### src/rtl/motor_pkg.sv
// motor_pkg -- shared encodings and constants for motor_pwm_driver.
// Holds the command direction codes, the channel state encoding, the
// power-code-to-duty lookup and the width of the dead-time counter.
// The optional soft ramp (macro SOFT_RAMP_EN) lives in motor_channel.
package motor_pkg;

    // Direction field of a motor command, bits [1:0]
    localparam logic [1:0] DIR_FWD     = 2'b00;
    localparam logic [1:0] DIR_NEUTRAL = 2'b01;
    localparam logic [1:0] DIR_REV     = 2'b10;
    localparam logic [1:0] DIR_ILLEGAL = 2'b11;

    localparam int CMD_W   = 5;   // {power[2:0], dir[1:0]}
    localparam int PHASE_W = 3;   // eight ticks per PWM period
    localparam int DUTY_W  = 3;   // duty expressed in eighths, 0..7
    localparam int DEAD_W  = 4;   // holds DEAD_PERIODS up to 15

    typedef enum logic [1:0] {
        ST_COAST = 2'd0,
        ST_FWD   = 2'd1,
        ST_REV   = 2'd2,
        ST_DEAD  = 2'd3
    } chan_state_t;

    // Duty in eighths indexed by power code: code n gives n+1, except
    // code 7 which is held at 7/8 so the bootstrap supply can recharge.
    localparam logic [8*DUTY_W-1:0] DUTY_LUT = {
        3'd7, 3'd7, 3'd6, 3'd5, 3'd4, 3'd3, 3'd2, 3'd1
    };

    function automatic logic [DUTY_W-1:0] duty_of(input logic [2:0] power);
        return DUTY_LUT[int'(power)*DUTY_W +: DUTY_W];
    endfunction

endpackage

### src/rtl/motor_channel.sv
// motor_channel -- one H-bridge channel: direction FSM, dead-time counter,
// duty register and registered bridge outputs. Commands are acted on only
// at period end, so a period in progress is never cut short or stretched.
// Build option SOFT_RAMP_EN: duty walks one eighth per period toward the
// commanded value and every entry into FWD/REV starts from duty 1.
module motor_channel
    import motor_pkg::*;
#(
    parameter int DEAD_PERIODS = 4
) (
    input  logic               i_clk,
    input  logic               i_rst,
    input  logic               i_period_end,
    input  logic [PHASE_W-1:0] i_phase,
    input  logic [CMD_W-1:0]   i_cmd,
    output logic               o_ina,
    output logic               o_inb,
    output logic               o_pwm,
    output logic               o_busy,
    output logic               o_illegal
);

    chan_state_t         r_state;
    logic [DEAD_W-1:0]   r_dead;
    logic [DUTY_W-1:0]   r_duty;
    logic                r_illegal;
    logic                r_ina;
    logic                r_inb;
    logic                r_pwm;
    logic                r_busy;
    logic                r_illegal_out;

    logic [1:0]          w_dir;
    logic [DUTY_W-1:0]   w_target;
    logic [DUTY_W-1:0]   w_entry_duty;
    logic [DUTY_W-1:0]   w_hold_duty;

    assign w_dir    = i_cmd[1:0];
    assign w_target = duty_of(i_cmd[4:2]);

`ifdef SOFT_RAMP_EN
    // Ramp: start every drive phase at 1/8 and move one step per period.
    always_comb begin
        // NOTE: both outputs get a value on every path, so no latch is inferred.
        w_entry_duty = DUTY_W'(1);
        w_hold_duty  = r_duty;
        if (r_duty < w_target) begin
            w_hold_duty = r_duty + DUTY_W'(1);
        end else if (r_duty > w_target) begin
            w_hold_duty = r_duty - DUTY_W'(1);
        end
    end
`else
    assign w_entry_duty = w_target;
    assign w_hold_duty  = w_target;
`endif

    // Channel FSM: state, dead counter and duty advance at period end;
    // bridge outputs are re-registered every clock from the settled state.
    always_ff @(posedge i_clk) begin
        // NOTE: reset is synchronous -- tested inside the clocked block, not in the sensitivity list.
        if (i_rst) begin
            r_state       <= ST_COAST;
            r_dead        <= '0;
            r_duty        <= '0;
            r_illegal     <= 1'b0;
            r_ina         <= 1'b0;
            r_inb         <= 1'b0;
            r_pwm         <= 1'b0;
            r_busy        <= 1'b0;
            r_illegal_out <= 1'b0;
        end else begin
            // NOTE: non-blocking assignments -- every right-hand side sees the pre-edge state.
            r_ina         <= (r_state == ST_FWD);
            r_inb         <= (r_state == ST_REV);
            r_pwm         <= ((r_state == ST_FWD) || (r_state == ST_REV)) &&
                             (i_phase < r_duty);
            r_busy        <= (r_state == ST_DEAD);
            r_illegal_out <= r_illegal;

            if (i_period_end) begin
                if (w_dir == DIR_ILLEGAL) begin
                    r_illegal <= 1'b1;
                end

                case (r_state)
                    ST_COAST: begin
                        if (w_dir == DIR_FWD) begin
                            r_state <= ST_FWD;
                            r_duty  <= w_entry_duty;
                        end else if (w_dir == DIR_REV) begin
                            r_state <= ST_REV;
                            r_duty  <= w_entry_duty;
                        end
                    end

                    ST_FWD: begin
                        if (w_dir == DIR_FWD) begin
                            r_duty <= w_hold_duty;
                        end else if (w_dir == DIR_REV) begin
                            // Reversal always passes through coast time.
                            r_state <= ST_DEAD;
                            r_dead  <= DEAD_W'(DEAD_PERIODS);
                            r_duty  <= '0;
                        end else begin
                            r_state <= ST_COAST;
                            r_duty  <= '0;
                        end
                    end

                    ST_REV: begin
                        if (w_dir == DIR_REV) begin
                            r_duty <= w_hold_duty;
                        end else if (w_dir == DIR_FWD) begin
                            r_state <= ST_DEAD;
                            r_dead  <= DEAD_W'(DEAD_PERIODS);
                            r_duty  <= '0;
                        end else begin
                            r_state <= ST_COAST;
                            r_duty  <= '0;
                        end
                    end

                    ST_DEAD: begin
                        if (r_dead <= DEAD_W'(1)) begin
                            // Last dead period: follow the command sampled now.
                            r_dead <= '0;
                            if (w_dir == DIR_FWD) begin
                                r_state <= ST_FWD;
                                r_duty  <= w_entry_duty;
                            end else if (w_dir == DIR_REV) begin
                                r_state <= ST_REV;
                                r_duty  <= w_entry_duty;
                            end else begin
                                r_state <= ST_COAST;
                            end
                        end else begin
                            r_dead <= r_dead - DEAD_W'(1);
                        end
                    end

                    default: begin
                        r_state <= ST_COAST;
                        r_duty  <= '0;
                    end
                endcase
            end
        end
    end

    assign o_ina     = r_ina;
    assign o_inb     = r_inb;
    assign o_pwm     = r_pwm;
    assign o_busy    = r_busy;
    assign o_illegal = r_illegal_out;

endmodule

### src/rtl/motor_pwm_driver.sv
// motor_pwm_driver -- two-channel H-bridge PWM driver. A shared prescaler
// and 3-bit phase counter define an 8-tick PWM period; both channels act
// on the same period-end strobe. Build option SOFT_RAMP_EN enables the
// per-period duty ramp inside each channel.
module motor_pwm_driver
    import motor_pkg::*;
#(
    parameter int CLK_DIV      = 195,
    parameter int DEAD_PERIODS = 4
) (
    input  logic             CLK,
    input  logic             RST,
    input  logic [CMD_W-1:0] MC1,
    input  logic [CMD_W-1:0] MC2,
    output logic             M1_INA,
    output logic             M1_INB,
    output logic             M1_PWM,
    output logic             M2_INA,
    output logic             M2_INB,
    output logic             M2_PWM,
    output logic [1:0]       BUSY,
    output logic [1:0]       ILLEGAL
);

    localparam int PRESC_W = (CLK_DIV > 2) ? $clog2(CLK_DIV) : 1;

    logic [PRESC_W-1:0] r_presc;
    logic [PHASE_W-1:0] r_phase;
    logic               w_tick;
    logic               w_period_end;

    assign w_tick       = (r_presc == PRESC_W'(CLK_DIV - 1));
    assign w_period_end = w_tick && (r_phase == '1);

    // Prescaler 0..CLK_DIV-1 and the phase counter it advances; 7 wraps to 0.
    always_ff @(posedge CLK) begin
        if (RST) begin
            r_presc <= '0;
            r_phase <= '0;
        end else if (w_tick) begin
            r_presc <= '0;
            r_phase <= r_phase + PHASE_W'(1);
        end else begin
            r_presc <= r_presc + PRESC_W'(1);
        end
    end

    // Right motor
    motor_channel #(
        .DEAD_PERIODS (DEAD_PERIODS)
    ) u_ch1 (
        .i_clk        (CLK),
        .i_rst        (RST),
        .i_period_end (w_period_end),
        .i_phase      (r_phase),
        .i_cmd        (MC1),
        .o_ina        (M1_INA),
        .o_inb        (M1_INB),
        .o_pwm        (M1_PWM),
        .o_busy       (BUSY[0]),
        .o_illegal    (ILLEGAL[0])
    );

    // Left motor
    motor_channel #(
        .DEAD_PERIODS (DEAD_PERIODS)
    ) u_ch2 (
        .i_clk        (CLK),
        .i_rst        (RST),
        .i_period_end (w_period_end),
        .i_phase      (r_phase),
        .i_cmd        (MC2),
        .o_ina        (M2_INA),
        .o_inb        (M2_INB),
        .o_pwm        (M2_PWM),
        .o_busy       (BUSY[1]),
        .o_illegal    (ILLEGAL[1])
    );

endmodule

### config.mk
export PLATFORM = asap7
export DESIGN_NAME = motor_pwm_driver
export DESIGN_NICKNAME = d
export VERILOG_FILES = /design/src/rtl/motor_pkg.sv /design/src/rtl/motor_channel.sv /design/src/rtl/motor_pwm_driver.sv
export SDC_FILE = /design/constraint.sdc
export NUM_CORES = 1
export LEC_CHECK = 0
export BUFFER_PORTS_ARGS = -buffer_cell BUFx2_ASAP7_75t_R
export CAP_MARGIN = 20
export CORE_ASPECT_RATIO = 1.4
export CORE_MARGIN = 0.5
export CORE_UTILIZATION = 45
export CORNER = WC
export CTS_CLUSTER_SIZE = 24
export DETAILED_ROUTE_END_ITERATION = 8
export PLACE_DENSITY = 0.63
export SLEW_MARGIN = 40
export SYNTH_ARGS = -nofsm -noshare
export SYNTH_HDL_FRONTEND = slang
export SYNTH_HIERARCHICAL = 1
export SYNTH_MINIMUM_KEEP_SIZE = 0
export SYNTH_SLANG_ARGS = --single-unit
### constraint.sdc
# times in ps, capacitances in fF
create_clock -name CLK -period 800 [get_ports CLK]
set_input_delay 40 -clock CLK [delete_from_list [all_inputs] [get_ports CLK]]
set_output_delay 40 -clock CLK [all_outputs]
set_load 2 [all_outputs]
# Yosys cells after proc, flatten, opt, wreduce, memory -nomap -nowiden
# Index checks and enable logic that the tools add are counted.
[op_classes]
n_addsub = 4
multipliers = 2
n_lt_le_gt_ge = 4
n_eq_ne = 24
shifts = 2
mux = 44
reduce_logical = 20
[ops]
columns = ["op", "count"]
rows = [
  ["variable part select 24 x 32 -> 3 bit, first input constant", 2],
  ["two-way mux 4 bit", 10],
  ["two-way mux 2 bit", 18],
  ["two-way mux 3 bit", 10],
  ["case mux 3 bit (4 select lines)", 2],
  ["case mux 4 bit (3 select lines)", 2],
  ["!= test 2 bit, second input constant", 10],
  ["equality test 2 bit, second input constant", 8],
  ["case mux 2 bit (4 select lines)", 2],
  ["AND reduction 6 bit", 2],
  ["multiplier 3 x 2 -> 5 bit, second input constant", 2],
  ["AND reduction 5 bit", 2],
  ["adder 8 x 1 -> 8 bit, second input constant", 1],
  ["equality test 8 bit, second input constant", 1],
  ["less-or-equal comparator 4 x 1 -> 1 bit, second input constant", 2],
  ["zero test 2 bit", 4],
  ["AND reduction 2 bit", 4],
  ["subtractor 4 x 1 -> 4 bit, second input constant", 2],
  ["less-than comparator 3 bit", 2],
  ["!= test 3 x 1 -> 1 bit, second input constant", 2],
  ["nonzero test 3 bit", 2],
  ["equality test 2 x 1 -> 1 bit, second input constant", 2],
  ["adder 3 x 1 -> 3 bit, second input constant", 1],
  ["equality test 3 bit, second input constant", 1],
  ["3 further kinds", 6],
]
[word_totals]
reg_bits = 41
out_inout_bits = 10

# Depth between registers and ports, before layout
[depth]
ltp_word = 6
ltp_mapped = 8

# By module
# The synthesis kept the hierarchy.
[by_module_without_submodules]
columns = ["mod", "n_inst", "cells_per_inst", "area_per_inst_um2", "seq_area_each_um2"]
rows = [
  ["motor_channel (u_ch2)", 1, 108, 13.574, 4.374],
  ["motor_channel (u_ch1)", 1, 99, 12.787, 4.374],
  ["motor_pwm_driver", 1, 59, 7.494, 3.208],
]

# Least setup slack after synthesis
# No wires, ideal clock.
[synth_timing]
path_kind = "register to register"
start = "reg r_presc[1]"
end = "reg u_ch2.r_dead[1]"
arrival_time_ps = 464.5
setup_slack_ps = 305.6
path_stages_with_launch = 9
path_buffers = 1
synth_period_minus_slack_ps = 494.4
path_cell_list = "DFFHQNx1 > INVx1 > AND4x1 > AND5x1 > BUFx2 > INVx1 > OR4x1 > OA21x2 > AOI21x1"
[synth_via]
elab_chain_cells = 3
[synth_rtl]
columns = ["element", "line", "rtl"]
rows = [
  ["start: declaration", "motor_pwm_driver.sv:27", "logic [PRESC_W-1:0] r_presc;"],
  ["start signal: assignment", "motor_pwm_driver.sv:44", "r_presc <= r_presc + PRESC_W'(1);"],
  ["equality test 8 bit", "motor_pwm_driver.sv:32", "assign w_tick = (r_presc == PRESC_W'(CLK_DIV - 1));"],
  ["logical AND 1 bit", "motor_pwm_driver.sv:33", "assign w_period_end = w_tick && (r_phase == '1);"],
  ["net w_period_end", "motor_pwm_driver.sv:30", "logic w_period_end;"],
  ["AND reduction 6 bit (no source line)", "-", ""],
  ["end signal: assignment", "motor_channel.sv:103", "r_dead <= DEAD_W'(DEAD_PERIODS);"],
  ["end signal: assignment", "motor_channel.sv:116", "r_dead <= DEAD_W'(DEAD_PERIODS);"],
  ["end signal: assignment", "motor_channel.sv:138", "r_dead <= r_dead - DEAD_W'(1);"],
  ["end: declaration", "motor_channel.sv:24", "logic [DEAD_W-1:0] r_dead;"],
]
# The timed path passes the listed nets, and every way through them passes these cells.
# A chain may end at the register's enable or synchronous reset.

# Final worst setup path
[layout_timing]
start = "reg r_presc[1]"
end = "reg u_ch1.r_duty[2]"
[layout_via]
elab_chain_cells = 3
[layout_rtl]
columns = ["element", "line", "rtl"]
rows = [
  ["equality test 8 bit", "motor_pwm_driver.sv:32", ""],
  ["logical AND 1 bit", "motor_pwm_driver.sv:33", ""],
  ["net w_period_end", "motor_pwm_driver.sv:30", ""],
  ["AND reduction 2 bit (no source line)", "-", ""],
  ["end signal: assignment", "motor_channel.sv:113", "r_duty <= w_hold_duty;"],
  ["end signal: assignment", "motor_channel.sv:130", "r_duty <= w_entry_duty;"],
  ["end signal: assignment", "motor_channel.sv:133", "r_duty <= w_entry_duty;"],
  ["end: declaration", "motor_channel.sv:25", "logic [DUTY_W-1:0] r_duty;"],
]
# The timed path passes the listed nets, and every way through them passes these cells.

==> impl_metrics.py <==
metrics = {
    "run_status": {
        "status": "finished, final reports clean",
    },
    "final_layout": {
        "stdcell_count": 354,
        "fill_cells": 398,
        "final_cell_mix": "DFFHQNx1, INVx1, BUFx2",
        "regArea_um2": 11.96,
        "fin_nets": 292,
        "final_common_cell": "DFFHQNx1",
        "diodes": 0,
        "syn_to_final_growth_pct": 7.794,
        "design_area_um2": 36.49,
        "multiInputGateArea_um2": 17.96,
        "drive_gt1_share_pct": 30.00,
    },
    "global_routing": {
        "grt_pass1_wl_um": 882,
        "grt_pass1_vias": 2071,
        "grt_max_degree": 26,
        "grt_overflow": 0,
        "grtUsageTotal_pct": 7.416,
    },
    "route": {
        "wire_per_inst_um": 1.472,
        "route.layer.m2.wl_um": 212,
        "m3_length_um": 268,
        "drt_iter0_drc": 34,
        "dr.pass1.iters": 3,
        "num_vias": 2203,
        "ant_nets": 0,
        "drcViolationCount": 0,
        "routed_wl_um": 521,
        "wl_m4_um": 27,
        "detail_route.vias_per_cell": 6.223,
    },
    "die": {
        "pin_count": 22,
        "die-area_um2": 93.81,
        "die_h_um": 11.26,
        "die_w_um": 8.330,
        "core-area_um2": 72.83,
        "rows": 37,
        "start_util_pct": 46.49,
    },
    "synth": {
        "synth_fp_nets": 278,
        "yosysWarnings": 34,
        "seq_area_frac_synth_pct": 35.31,
        "synthCells": 266,
        "synth-seq-cells": 41,
        "async_flop_share_pct": 0,
        "synth_cell_types": 45,
        "syn_area_um2": 33.86,
        "syn_avg_cell_area_um2": 0.1273,
        "ys.flop_type": "DFFHQNx1",
    },
    "setup_path": {
        "critPathLaunchType": "flop",
        "cp_max_fo": 14,
        "r2r_end": "u_ch1/r_duty[2]$_SDFFE_PP0P_",
        "setup.worst_path.start": "r_presc[1]$_SDFF_PP0_",
        "rr_worst_depth": 7,
        "worst-setup-path-type": "reg -> reg",
        "end_kind": "flop",
        "rrSetupSlack_ps": 243,
        "cp.arrival_ps": 617,
        "crit_required_ps": 860,
        "r2r-start": "r_presc[1]$_SDFF_PP0_",
    },
    "clock_network": {
        "cts_hold_buffers": 0,
        "cts_buffer_depth": 2,
        "cts-root-buf": "BUFx2",
        "cts_tree": "done",
        "cts_made_buffers": 5,
        "clkSinkCount": 41,
        "cts_setup_buffers": 0,
        "h-tree-depth": 2,
        "clock_latency_ps": 80,
        "cts.clk_slew.worst_paths_ps": 55,
        "cts_resized": 0,
    },
    "power": {
        "finalPower_mw": 0.07710,
        "power_density_mw_per_mm2": 2113,
        "leakage_nw": 458.6,
        "peakVddDrop_mv": 0.6466,
    },
    "place": {
        "pre_cts_slack_ps": 252.9,
        "dp_cells": 345,
        "port_buffers": 21,
        "place_congestion": 0.5210,
        "dpl_cell_area_um2": 35.65,
        "dp_hpwl_um": 383.4,
    },
    "sta": {
        "maxSlewHeadroom_pct": 45.39,
        "setup_viol": 0,
        "fin_skew_ps": 8.676,
        "tightest_slew_ps": 174.8,
        "max_freq_mhz": 1796,
        "finalSetupTns_ps": 0,
        "post-route-period-util_pct": 69.59,
        "slew_violations": 0,
        "fin_crit_ps": 556.7,
        "rsz0062_at_grt": "no",
        "fin_ws_ps": 243.3,
        "hold_viol_final": 0,
    },
    "hold_path": {
        "hold_depth": 4,
        "worstHoldStart": "MC2[4]",
        "whs_endpoint": "u_ch2/r_duty[2]$_SDFFE_PP0P_",
        "min-delay-path-class": "in -> reg",
    },
    "job": {
        "cap_violations": 0,
    },
}
-- power breakdown --
group	switching (mW)	leakage [nW]	internal (mW)
logic	0.00334	348	0.00279
registers	0.000405	103	0.0477
clock network	0.0146	7.54	0.00772
-- cells in the mapped netlist, drive strengths merged, types with 5 or more instances --
library cell	n	area (µm²)
DFFHQN	41	11.96
AO21	15	1.327
OA21	8	0.8165
AND4	6	0.6415
NOR2	12	1.166
OA211	7	0.8165
OR3	17	1.487
NAND2	9	0.7873
AND2	9	0.8456
OR4	5	0.5103
OAI21	9	1.050
AND3	19	1.677
INV	43	1.968
OR2	10	0.9040
BUF	17	1.968
-- cell type report --
cell class / instances / share of cell area, %
clock buffers: 7 / 1.518
flip-flops and latches: 41 / 32.76
multi-input cells: 165 / 49.22
inverters: 43 / 5.394
well taps: 74 / 5.913
repair buffers: 24 / 5.194
-- worst max-delay path, stage by stage, from the launching register on --
cell and delay (ps):
DFFHQNx1 112, INVx1 29, AND4x1 65, AND5x1 133
INVx1 53, AO221x1 86, OAI21x1 20, OA21x2 34
-- sequential cells by signal (all words and copies together) (netlist names), 2 cells and up --
register / cells
u_ch2/r_state: 2
r_phase: 3
u_ch2/r_duty: 3
u_ch1/r_duty: 3
u_ch2/r_dead: 4
u_ch1/r_dead: 4
u_ch1/r_state: 2
r_presc: 8
-- metal layers --
layer / global-route usage, % / share of wire, %
M2: 15.90 / 41
M3: 15.63 / 51
M4: 2.118 / 5.2
M5: 2.430 / 2.3
M6: 0 / 0
M7: 0 / 0
-- metrics by stage --
stage	utilization (%)	hold slack [ps]
2_1_floorplan	-	56.28
3_3_place_gp	48.95	80.38
3_5_place_dp	48.95	83.13
4_1_cts	49.71	5.744
5_1_grt	50.11	1.204
6_report	50.11	7.528
-- worst max-delay path by stage --
stage | slack, ps | end | depth (start not counted)
after floorplan | 306 | u_ch2/r_dead[1]$_SDFFE_PP0P_ | 8
after global placement | 264 | u_ch1/r_duty[0]$_SDFFE_PP0P_ | 7
after detailed placement | 253 | u_ch1/r_duty[1]$_SDFFE_PP0P_ | 7
after CTS | 243 | u_ch1/r_duty[1]$_SDFFE_PP0P_ | 7
after global routing | 224 | u_ch1/r_duty[1]$_SDFFE_PP0P_ | 7
final | 243 | u_ch1/r_duty[2]$_SDFFE_PP0P_ | 7
-- cells by family after synthesis --
logic type      Yosys count  share of synthesized area (%)
simple gates             99                          28.60
fa+ha+maj                 4                          1.550
compound gates           58                          20.93
buf+inv                  60                          11.63
xor+xnor                  4                          1.981
flops                    41                          35.31
No activity file was read; power rests on OpenSTA's default activity.
